## config.mk

```make
export PLATFORM = asap7
export DESIGN_NAME = timer_irq_ctrl
export DESIGN_NICKNAME = d
export VERILOG_FILES = /design/src/rtl/timer_irq_ctrl.sv
export SDC_FILE = /design/constraint.sdc
export NUM_CORES = 1
export LEC_CHECK = 0
export ABC_AREA = 1
export BUFFER_PORTS_ARGS = -buffer_cell BUFx2_ASAP7_75t_R
export CAP_MARGIN = 20
export CORE_MARGIN = 2
export CORE_UTILIZATION = 40
export CORNER = TC
export CTS_BUF_LIST = BUFx4_ASAP7_75t_R
export DETAILED_ROUTE_END_ITERATION = 8
export GPL_TIMING_DRIVEN = 0
export PLACE_DENSITY = 0.6
export SLEW_MARGIN = 15
export SYNTH_ARGS = -nofsm -noshare
export SYNTH_HDL_FRONTEND = slang
export SYNTH_SLANG_ARGS = --single-unit
```

## constraint.sdc

```tcl
# times in ps, capacitances in fF
create_clock -name clk -period 587 [get_ports clk]
set_input_delay 58.7 -clock clk [delete_from_list [all_inputs] [get_ports clk]]
set_output_delay 58.7 -clock clk [all_outputs]
set_load 1 [all_outputs]
```

## src/rtl/timer_irq_ctrl.sv

```systemverilog
// Interval timer with TH/TL/TCON bus registers
// and a PEND/SERV interrupt handshake toward Control.
module timer_irq_ctrl #(
  parameter logic [31:0] BASE_ADDR = 32'h4000_0000,
  parameter logic [31:0] TH_RESET  = 32'h0000_0000,
  parameter logic [31:0] TL_RESET  = 32'h0000_0000
) (
  input  logic        clk,
  input  logic        reset,
  input  logic [31:0] addr,
  input  logic [31:0] wdata,
  input  logic        mem_write,
  input  logic        mem_read,
  output logic [31:0] rdata,
  output logic        irq,
  input  logic        irq_ack,
  input  logic        iret,
  output logic        in_service
);

  typedef enum logic [1:0] {
    IDLE = 2'b00,
    PEND = 2'b01,
    SERV = 2'b10
  } state_t;

  state_t state;
  state_t stateNext;

  logic [31:0] th;
  logic [31:0] tl;
  logic        en;
  logic        ie;
  logic        st;
  logic        ovr;

  logic selTh;
  logic selTl;
  logic selTcon;
  logic wrTh;
  logic wrTl;
  logic wrTcon;
  logic tick;
  logic ovf;
  logic setSt;
  logic setOvr;
  logic want;

  assign selTh   = (addr == BASE_ADDR);
  assign selTl   = (addr == BASE_ADDR + 32'd4);
  assign selTcon = (addr == BASE_ADDR + 32'd8);

  assign wrTh   = mem_write & selTh;
  assign wrTl   = mem_write & selTl;
  assign wrTcon = mem_write & selTcon;

  // a bus write to TL suppresses this cycle's count
  assign tick   = en & ~wrTl;
  assign ovf    = tick & (tl == 32'hFFFF_FFFF);
  assign setSt  = ovf & ie;
  assign setOvr = setSt & st;
  assign want   = st & ie;

  // reload value register
  always_ff @(posedge clk or negedge reset) begin
    if (!reset) begin
      th <= TH_RESET;
    end else if (wrTh) begin
      th <= wdata;
    end
  end

  // counter: bus write wins, else count or reload
  always_ff @(posedge clk or negedge reset) begin
    if (!reset) begin
      tl <= TL_RESET;
    end else if (wrTl) begin
      tl <= wdata;
    end else if (tick) begin
      tl <= ovf ? th : tl + 32'd1;
    end
  end

  // control/status; overflow sets OR into any write
  always_ff @(posedge clk or negedge reset) begin
    if (!reset) begin
      en  <= 1'b0;
      ie  <= 1'b0;
      st  <= 1'b0;
      ovr <= 1'b0;
    end else if (wrTcon) begin
      en  <= wdata[0];
      ie  <= wdata[1];
      st  <= wdata[2] | setSt;
      ovr <= wdata[3] | setOvr;
    end else begin
      st  <= st | setSt;
      ovr <= ovr | setOvr;
    end
  end

  // handshake state register
  always_ff @(posedge clk or negedge reset) begin
    if (!reset) begin
      state <= IDLE;
    end else begin
      state <= stateNext;
    end
  end

  // handshake next-state; ack beats a software abort
  always_comb begin
    stateNext = IDLE;
    case (state)
      IDLE: stateNext = want ? PEND : IDLE;
      PEND: begin
        if (irq_ack) begin
          stateNext = SERV;
        end else if (!want) begin
          stateNext = IDLE;
        end else begin
          stateNext = PEND;
        end
      end
      SERV: begin
        if (iret) begin
          stateNext = want ? PEND : IDLE;
        end else begin
          stateNext = SERV;
        end
      end
      default: stateNext = IDLE;
    endcase
  end

  assign irq        = (state == PEND);
  assign in_service = (state == SERV);

  // combinational read mux
  always_comb begin
    rdata = 32'h0;
    if (mem_read) begin
      unique case (1'b1)
        selTh:   rdata = th;
        selTl:   rdata = tl;
        selTcon: rdata = {28'h0, ovr, st, ie, en};
        default: rdata = 32'h0;
      endcase
    end
  end

endmodule

```

## After elaboration in Yosys (flattened, before gate mapping)

Cells that the tools add are included.

- Register bits after elaboration: 70
- Bits of input ports: 70
- Word-level logic and storage cells: 40

- Add/subtract/negate cells: 1
- Equal/unequal tests: 6
- Muxes and demuxes: 11
- Bitwise gates (word level): 13
- Reductions and logical operators: 2

Operators by type and width:

| cell | number |
|---|---|
| 32-bit two-way mux | 4 |
| 32-bit by 31-bit == test with 1-bit output, second input constant | 3 |
| 32-bit case mux with 3 select lines | 1 |
| 32-bit by 1-bit adder with 32-bit output, second input constant | 1 |
| 32-bit == test, second input constant | 1 |
| 1-bit AND | 8 |
| 2-bit case mux with 3 select lines | 1 |
| 2-bit two-way mux | 2 |
| 1-bit bitwise OR | 4 |
| 1-bit two-way mux | 3 |
| 2-bit by 1-bit == test with 1-bit output, second input constant | 1 |
| 2-bit == test, second input constant | 1 |
| 2-bit logical NOT | 1 |
| 2-bit nonzero test | 1 |
| 1-bit inverter | 1 |

## Logic depth before layout (Yosys ltp)

Gate-level depths: netlist of the first run.

- Depth in word-level cells: 9
- Gate-level depth with buffers: 12

## Worst setup path before layout of the first run

No wires, ideal clock.

- Path type: input -> output
- From: input addr[3]
- To: output rdata[6]
- Arrival: 260.4 ps
- Path slack: 267.9 ps
- Stages: 10
- Cells stage by stage: BUFx4f NOR2x1 NAND2x1 NOR2x1 NAND2x1 NOR2x1 BUFx2 BUFx3 NAND2x1 AOI21x1

- Cells in the longest elaborated chain, start to end: 3
- Elaborated cells between the ends (all ways): 5
- Classes of those cells: eq/ne (3); mux (2)

Ends and longest elaborated chain:

| item | RTL line | RTL |
|---|---|---|
| start: declaration | 10 | `input logic [31:0] addr,` |
| 32-bit by 31-bit == test with 1-bit output (on tied branches) | 51, 49, 50 |  |
| 32-bit case mux with 3 select lines * | 143 | `unique case (1'b1)` |
| 32-bit two-way mux * | 142 | `if (mem_read) begin` |
| end: declaration | 14 | `output logic [31:0] rdata,` |

Mark *: on every way between the ends. The rest lies on a longest branch, timed or not.

## Worst setup path in the final report of the first run

- From: input addr[30]
- To: output rdata[18]

The elaborated chain is that of the path after synthesis.

==> results.py, run 1 <==
metrics = {
    "clocking": {
        "cts_resized": 0,
        "clock_sink_count": 70,
        "clockRootBuffer": "BUFx4",
        "h-tree-depth": 3,
        "clock_latency_ps": 65,
        "cts_buffers": 9,
        "cts_tree": "done",
        "max-clock-path-buffers": 2,
        "clk_pin_slew_ps": 25,
        "cts_setup_buffers": 0,
    },
    "worst_setup_path": {
        "arrival_ps": 334,
        "critPathSlowestCell": "BUFx2",
        "r2r_start": "tl[0]$_DFFE_PN0P_",
        "max_stage_delay_ps": 44,
        "crit_family": "buffers and inverters",
        "startpoint_type": "input port",
        "crit_buf_inv": 5,
        "reg2regPathDepth": 9,
        "r2r_setup_slack_ps": 233,
        "cp_cell_sequence": "BUFx2 -> INVx1 -> NOR2x1 -> NAND2x1 -> NOR2x1 -> NAND2x1 -> NOR2x1 -> BUFx2 -> BUFx3 -> NAND2x1 -> AOI21x1 -> BUFx2",
        "crit_type": "in -> out",
        "crit_required_ps": 528,
        "path_max_fanout": 10,
        "end_kind": "primary output",
        "reg2reg_to": "tl[15]$_DFFE_PN0P_",
    },
    "global_routing": {
        "grt_pass1_wl_um": 3490,
        "grt_pass1_vias": 6189,
        "grt_start_max_net_pins": 32,
        "globalRouteTotalUtil_pct": 7.74,
        "grt_overflow": 0,
    },
    "power_and_ir_drop": {
        "pwr_density_cell_nw_per_um2": 2170,
        "ir_worst_vdd_mv": 0.775,
        "power_leakage_nw": 88.4,
    },
    "route": {
        "postRouteAntennaNets": 0,
        "via_per_inst": 6.73,
        "dr.pass1.iters": 4,
        "drt-m2-wl_um": 955,
        "dr_wl_m3_um": 1060,
        "drcViolationCount": 0,
        "route.m4.wl_um": 201,
        "wl_per_cell_um": 2.27,
        "drt_iter0_markers": 107,
        "routed_wl_um": 2290,
        "vias": 6769,
    },
    "synth": {
        "avgSynthCellArea_um2": 0.125,
        "synth_compound_area_share_pct": 22.6,
        "synth_cell_type_count": 34,
        "yosysWarnings": 1,
        "synth_area_leader_cell": "DFFASRHQNx1",
        "synthCells": 707,
        "synthAdderAreaFrac_pct": 0,
        "synth.area.top_cells": "DFFASRHQNx1 30%, NAND2x1 11%, NOR2x1 11%",
        "synth_area_um2": 88.5,
        "synth_seq_cells": 70,
        "synth_top_area_share_pct": 30.0,
        "synth_comb_area_leader": "simple AND/OR/NAND/NOR gates",
        "synth_xor_area_share_pct": 3.26,
        "ys_seq_area_share_pct": 30.0,
        "yosys.area_share.simple_pct": 35.9,
    },
    "timing": {
        "finalClockSkew_ps": 4.77,
        "hold_viol_final": 0,
        "finalCritPeriodShare_pct": 66.9,
        "finalMaxSlewViolations": 0,
        "slew_headroom_pct": 66.1,
        "max_freq_ghz": 2.54,
        "timing.setup.tns_ps": 0,
        "setup_viol": 0,
        "rsz0062_at_grt": "no",
        "fin_crit_ps": 393,
        "worst_slew_pin_slew_ps": 108,
        "finalWorstSetupSlack_ps": 194,
    },
    "die": {
        "core_um2": 216,
        "die_area_um2": 356,
        "die-height_um": 18.9,
        "initial_utilization_pct": 41.0,
        "std_cell_rows": 54,
        "die_x_um": 18.9,
        "ios": 104,
    },
    "placed_design": {
        "post-place-ws_ps": 193,
        "place.gp.congestion": 0.577,
        "port-buffer-count": 102,
        "detailed_place_hpwl_um": 1830,
    },
    "final_layout": {
        "antenna_cells": 0,
        "regArea_um2": 26.5,
        "nNetsFinal": 963,
        "multiInputGateArea_um2": 54.6,
        "area_growth_pct": 17.9,
        "drive_above_1_share_pct": 23.8,
        "fill_cells": 1265,
    },
    "job": {
        "cap_violations": 0,
    },
    "worst_hold_path": {
        "hp-start": "wdata[10]",
        "min_path_type": "in -> reg",
        "holdPathStages": 2,
        "worst_hold_path.endpoint": "th[10]$_DFFE_PN0P_",
    },
    "status": {
        "status": "complete, no violations",
    },
}
==> layout by cell type, fill, tap and decap left out, types with 6 or more instances in the layout <==
| cell | Yosys | final |
|---|---|---|
| BUFx2 | 16 | 119 |
| NOR2x1 | 110 | 110 |
| NAND2x1 | 110 | 110 |
| INVx1 | 78 | 78 |
| DFFASRHQNx1 | 70 | 70 |
| TIEHIx1 | 1 | 70 |
| AOI21x1 | 65 | 65 |
| OAI21x1 | 58 | 58 |
| AO21x1 | 38 | 38 |
| AND3x1 | 29 | 29 |
| NOR3x1 | 22 | 22 |
| XOR2x2 | 18 | 18 |
| AND2x2 | 13 | 13 |
| NAND3x1 | 12 | 12 |
| OR4x1 | 10 | 10 |
| OA21x2 | 10 | 10 |
| BUFx4 | 0 | 10 |
| BUFx3 | 6 | 7 |
| INVx2 | 1 | 6 |
==> Yosys cell counts <==
cell         number
NAND2x1         110
NOR2x1          110
INVx1            78
DFFASRHQNx1      70
AOI21x1          65
OAI21x1          58
AO21x1           38
AND3x1           29
NOR3x1           22
XOR2x2           18
BUFx2            16
AND2x2           13
NAND3x1          12
OA21x2           10
OR4x1            10
BUFx3             6
BUFx4f            5
BUFx6f            5
NAND2x2           5
AND4x1            4
AOI22x1           4
NOR2x2            3
BUFx12f           2
INVx4             2
OA22x2            2
OR3x1             2
AO22x1            1
AOI211x1          1
INVx2             1
INVx5             1
NAND3x2           1
NOR3x2            1
OA211x2           1
TIEHIx1           1
==> worst max path at each step <==
stage          startpoint         to  slack (ps)  depth (start not counted)
6_report         addr[30]  rdata[18]         194                         12
5_1_grt          addr[30]  rdata[27]         181                         12
4_1_cts          addr[30]  rdata[18]         193                         12
3_5_place_dp     addr[30]  rdata[18]         193                         12
3_3_place_gp     addr[30]  rdata[18]         194                         12
2_1_floorplan     addr[3]   rdata[6]         268                         10
==> repair_timing <==
item,4_1_cts,5_1_grt
hold endpoints to repair,10,2
hold buffers,1,1
setup endpoints to repair,0,0
==> sequential cells by signal (all words and copies together) (netlist names) <==
register / cells
state: 2
ie: 1
ovr: 1
tl: 32
en: 1
th: 32
st: 1
==> worst register-to-register path: cells and delay by family, from the launching register on <==
| family | cells | stage delay, ps |
|---|---|---|
| AO/OA/AOI/OAI | 2 | 30 |
| AND/OR/NAND/NOR | 5 | 165 |
| buffers and inverters | 2 | 59 |
| flip-flops | 1 | 83 |
==> cell type report <==
class,count,area share (%)
Clock inverter,6,0.350
Tie cell,70,2.94
Sequential cell,70,25.5
Tap cell,108,3.02
Timing Repair Buffer,106,7.90
Inverter,82,3.59
Buffer,34,3.38
Multi-Input combinational cell,520,52.4
Clock buffer,10,0.979
==> metal layers <==
metal / up-vias / part of all wire (%) / global-route usage (%)
M6: 0 / 0 / 0
M7: - / 0 / 0
M4: 53 / 8.8 / 2.50
M2: 3804 / 42 / 18.3
M1: 2591 / - / -
M5: 0 / 3.0 / 2.25
M3: 321 / 46 / 14.8
==> report_power, final <==
| group | total, W | leakage, nW | switching, W | internal (W) |
|---|---|---|---|---|
| clock network | 0.0000872 | 1.53 | 0.0000538 | 0.0000334 |
| registers | 0.000107 | 12.5 | 0.00000166 | 0.000105 |
| logic | 0.0000321 | 74.3 | 0.0000177 | 0.0000143 |
| total | 0.000226 | 88.4 | 0.0000732 | 0.000153 |
==> through the flow <==
| step | std cells | hold slack [ps] | area (um^2) | utilization (%) | power, W |
|---|---|---|---|---|---|
| floorplan | 776 | 37.5 | 91.5 | - | 0.000124 |
| global placement | 986 | 69.3 | 102 | 47.3 | 0.000140 |
| detailed placement | 988 | 59.8 | 103 | 47.6 | 0.000142 |
| CTS | 1005 | 0.384 | 104 | 48.3 | 0.000227 |
| global route | 1006 | 8.42 | 104 | 48.3 | 0.000235 |
| finish | 1006 | 12.3 | 104 | 48.3 | 0.000226 |
==> kinds of logic after synthesis <==
kind of cell / Yosys count
AO/OA/AOI/OAI: 180
XOR/XNOR: 18
buffers and inverters: 116
flip-flops: 70
other: 1
AND/OR/NAND/NOR: 322
Note: power is estimated with default switching activity, not from simulation.
==> run 2: changes to the inputs <==
--- a/config.mk
+++ b/config.mk
@@ -14,7 +14,7 @@
 export CTS_BUF_LIST = BUFx4_ASAP7_75t_R
 export DETAILED_ROUTE_END_ITERATION = 8
 export GPL_TIMING_DRIVEN = 0
-export PLACE_DENSITY = 0.6
+export PLACE_DENSITY = 0.62
 export SLEW_MARGIN = 15
 export SYNTH_ARGS = -nofsm -noshare
 export SYNTH_HDL_FRONTEND = slang
==> constraint.sdc (replaced) <==
# times in ps, capacitances in fF
create_clock -name clk -period 360 [get_ports clk]
set_input_delay 36 -clock clk [delete_from_list [all_inputs] [get_ports clk]]
set_output_delay 36 -clock clk [all_outputs]
set_load 1 [all_outputs]
==> run 2 against run 1 <==
  * Cell count is 3.6% higher
  * Non-clock buffer count is 37 higher
  * First-iteration DRC count is 11% higher
  * Largest power group unchanged
  * Sequential cell count stayed put
  * Total power is 65% higher
  * Sequential power is 63% higher
  * Clock skew is 0.056 ps higher
  * Register-to-register slack worse by 220 ps
  * Setup slack worse by 180 ps
  * Die area stayed put
==> results.py, run 2 (synthesized netlist as in run 1, its figures left out) <==
metrics = {
    "status": {
        "status": "complete, no violations",
    },
    "final_layout": {
        "final_cell_mix": "154 x BUFx2, 110 x NOR2x1, 110 x NAND2x1",
        "antenna_cells": 0,
        "largestRegisters": "th (32), tl (32), state (2)",
        "fill_cells": 1315,
        "area_growth_pct": 20.8,
        "drive_above_1_share_pct": 26.8,
        "nNetsFinal": 1000,
        "multiInputGateArea_um2": 54.6,
        "stdcell_count": 1042,
        "regArea_um2": 26.5,
        "final_core_util_pct": 49.5,
        "mostFrequentLayoutCell": "BUFx2",
    },
    "timing": {
        "finalCritPeriodShare_pct": 96.3,
        "hold_viol_final": 0,
        "setup_viol": 0,
        "rsz0062_at_grt": "no",
        "finalMaxSlewViolations": 0,
        "worst_slew_pin_slew_ps": 102,
        "max_freq_ghz": 2.88,
        "slew_headroom_pct": 68.3,
        "finalClockSkew_ps": 4.82,
        "fin_crit_ps": 347,
        "timing.setup.tns_ps": 0,
    },
    "worst_setup_path": {
        "critPathSlowestCell": "BUFx2",
        "r2r_setup_slack_ps": 13,
        "startpoint_type": "input port",
        "crit_family": "simple AND/OR/NAND/NOR gates",
        "crit_path_end": "rdata[25]",
        "path_depth": 12,
        "cp_cell_sequence": "BUFx2 -> INVx1 -> NOR2x1 -> NAND2x1 -> NOR2x1 -> NAND2x1 -> NOR2x1 -> AND2x2 -> BUFx2 -> NAND2x1 -> AOI21x1 -> BUFx2",
        "end_kind": "primary output",
        "max_stage_delay_ps": 47,
        "crit_required_ps": 324,
        "crit_type": "in -> out",
        "r2r_start": "tl[0]$_DFFE_PN0P_",
        "crit_buf_inv": 4,
        "critPathLaunch": "addr[30]",
        "reg2reg_to": "tl[19]$_DFFE_PN0P_",
        "arrival_ps": 311,
        "reg2regPathDepth": 9,
        "path_max_fanout": 10,
    },
    "power_and_ir_drop": {
        "p_sw_w": 0.000121,
        "clkPwrFrac_pct": 37.1,
        "p_seq_share_pct": 46.7,
        "pwr_density_cell_nw_per_um2": 3480,
        "power_leakage_nw": 91.0,
        "p_sw_share_pct": 32.6,
        "p_comb_share_pct": 16.2,
        "power.internal_w": 0.000250,
        "ir_worst_vdd_mv": 1.18,
        "power_w": 0.000372,
    },
    "route": {
        "dr.pass1.iters": 4,
        "vias": 6872,
        "postRouteAntennaNets": 0,
        "wl_per_cell_um": 2.17,
        "routed_wl_um": 2270,
        "drt_iter0_markers": 119,
        "via_per_inst": 6.60,
        "drcViolationCount": 0,
    },
    "clocking": {
        "h-tree-depth": 3,
        "max-clock-path-buffers": 2,
        "cts_buffers": 9,
        "cts_tree": "done",
        "clock_latency_ps": 65,
        "clock_sink_count": 70,
        "clockRootBuffer": "BUFx4",
        "clk_pin_slew_ps": 25,
    },
    "job": {
        "cap_violations": 0,
    },
    "placed_design": {
        "port-buffer-count": 102,
        "detailed_place_hpwl_um": 1810,
        "place.gp.congestion": 0.572,
        "place_inst": 988,
    },
    "die": {
        "initial_utilization_pct": 41.0,
        "die_area_um2": 356,
        "std_cell_rows": 54,
        "core_um2": 216,
        "ios": 104,
        "die-height_um": 18.9,
        "die_x_um": 18.9,
    },
    "global_routing": {
        "globalRouteTotalUtil_pct": 7.75,
        "grt_start_max_net_pins": 31,
        "grt_pass1_vias": 6478,
        "grt_pass1_wl_um": 3530,
        "grt_overflow": 0,
    },
    "worst_hold_path": {
        "min_path_type": "in -> reg",
        "hp-start": "wdata[27]",
    },
}
==> run 2: changes by cell type in the layout (fill, tap and decap cells not counted), sizes merged <==
cell  before  now
BUF      150  186
==> run 2: area by class of cell <==
type	count	share of cell area [%]
inverters	82	3.51
plain buffers	34	3.31
multi-input cells	520	51.1
flip-flops and latches	70	24.8
clock buffers	9	0.859
tie cells	70	2.86
repair buffers	143	10.2
clock inverters	6	0.355
well taps	108	2.95
==> run 2: worst min path at each step <==
| stage | endpoint | depth (start not counted) |
|---|---|---|
| 6_report | th[27]$_DFFE_PN0P_ | 3 |
| 5_1_grt | th[27]$_DFFE_PN0P_ | 3 |
| 4_1_cts | th[27]$_DFFE_PN0P_ | 3 |
| 3_5_place_dp | th[24]$_DFFE_PN0P_ | 1 |
| 3_3_place_gp | state[1]$_DFF_PN0_ | 2 |
| 2_1_floorplan | en$_DFFE_PN0P_ | 0 |
==> run 2: power groups by stage <==
stage	clock, W	combinational (W)	sequential (W)
floorplan	0	0.0000230	0.000179
global placement	0	0.0000493	0.000180
detailed placement	0	0.0000518	0.000179
CTS	0.000139	0.0000603	0.000174
global route	0.000147	0.0000641	0.000174
finish	0.000138	0.0000600	0.000174
==> run 2: per-layer routing <==
layer / track usage (%) / wire [um] / part of all wire, %
M7: 0 / 0 / 0
M6: 0 / 0 / 0
M5: 2.29 / 92 / 4.1
M4: 2.47 / 194 / 8.6
M3: 15.3 / 1090 / 48
M2: 17.7 / 891 / 39
==> run 2: per-stage QoR <==
stage	setup WS [ps]	instance area, um^2	hold slack, ps
6_report	13.2	107	6.27
5_1_grt	1.72	107	2.13
4_1_cts	9.12	107	4.93
3_5_place_dp	9.53	103	41.3
3_3_place_gp	10.6	102	61.3
2_1_floorplan	50.2	91.5	14.8
==> run 2: repair_timing <==
item                                    CTS  global route
endpoints found under the setup margin    0            12
setup buffers                             0             1
hold endpoints to repair                 51             0
gates resized for setup                   0             1
hold buffers                             38             0
==> run 2: worst reg2reg max path, stage delays in order (launching register included) <==
cell         delay, ps
DFFASRHQNx1         83
NOR2x2              28
NAND2x2             31
NOR3x2              33
NAND3x1             35
NOR2x2              31
INVx4               27
BUFx6f              30
OAI21x1             16
OAI21x1             13
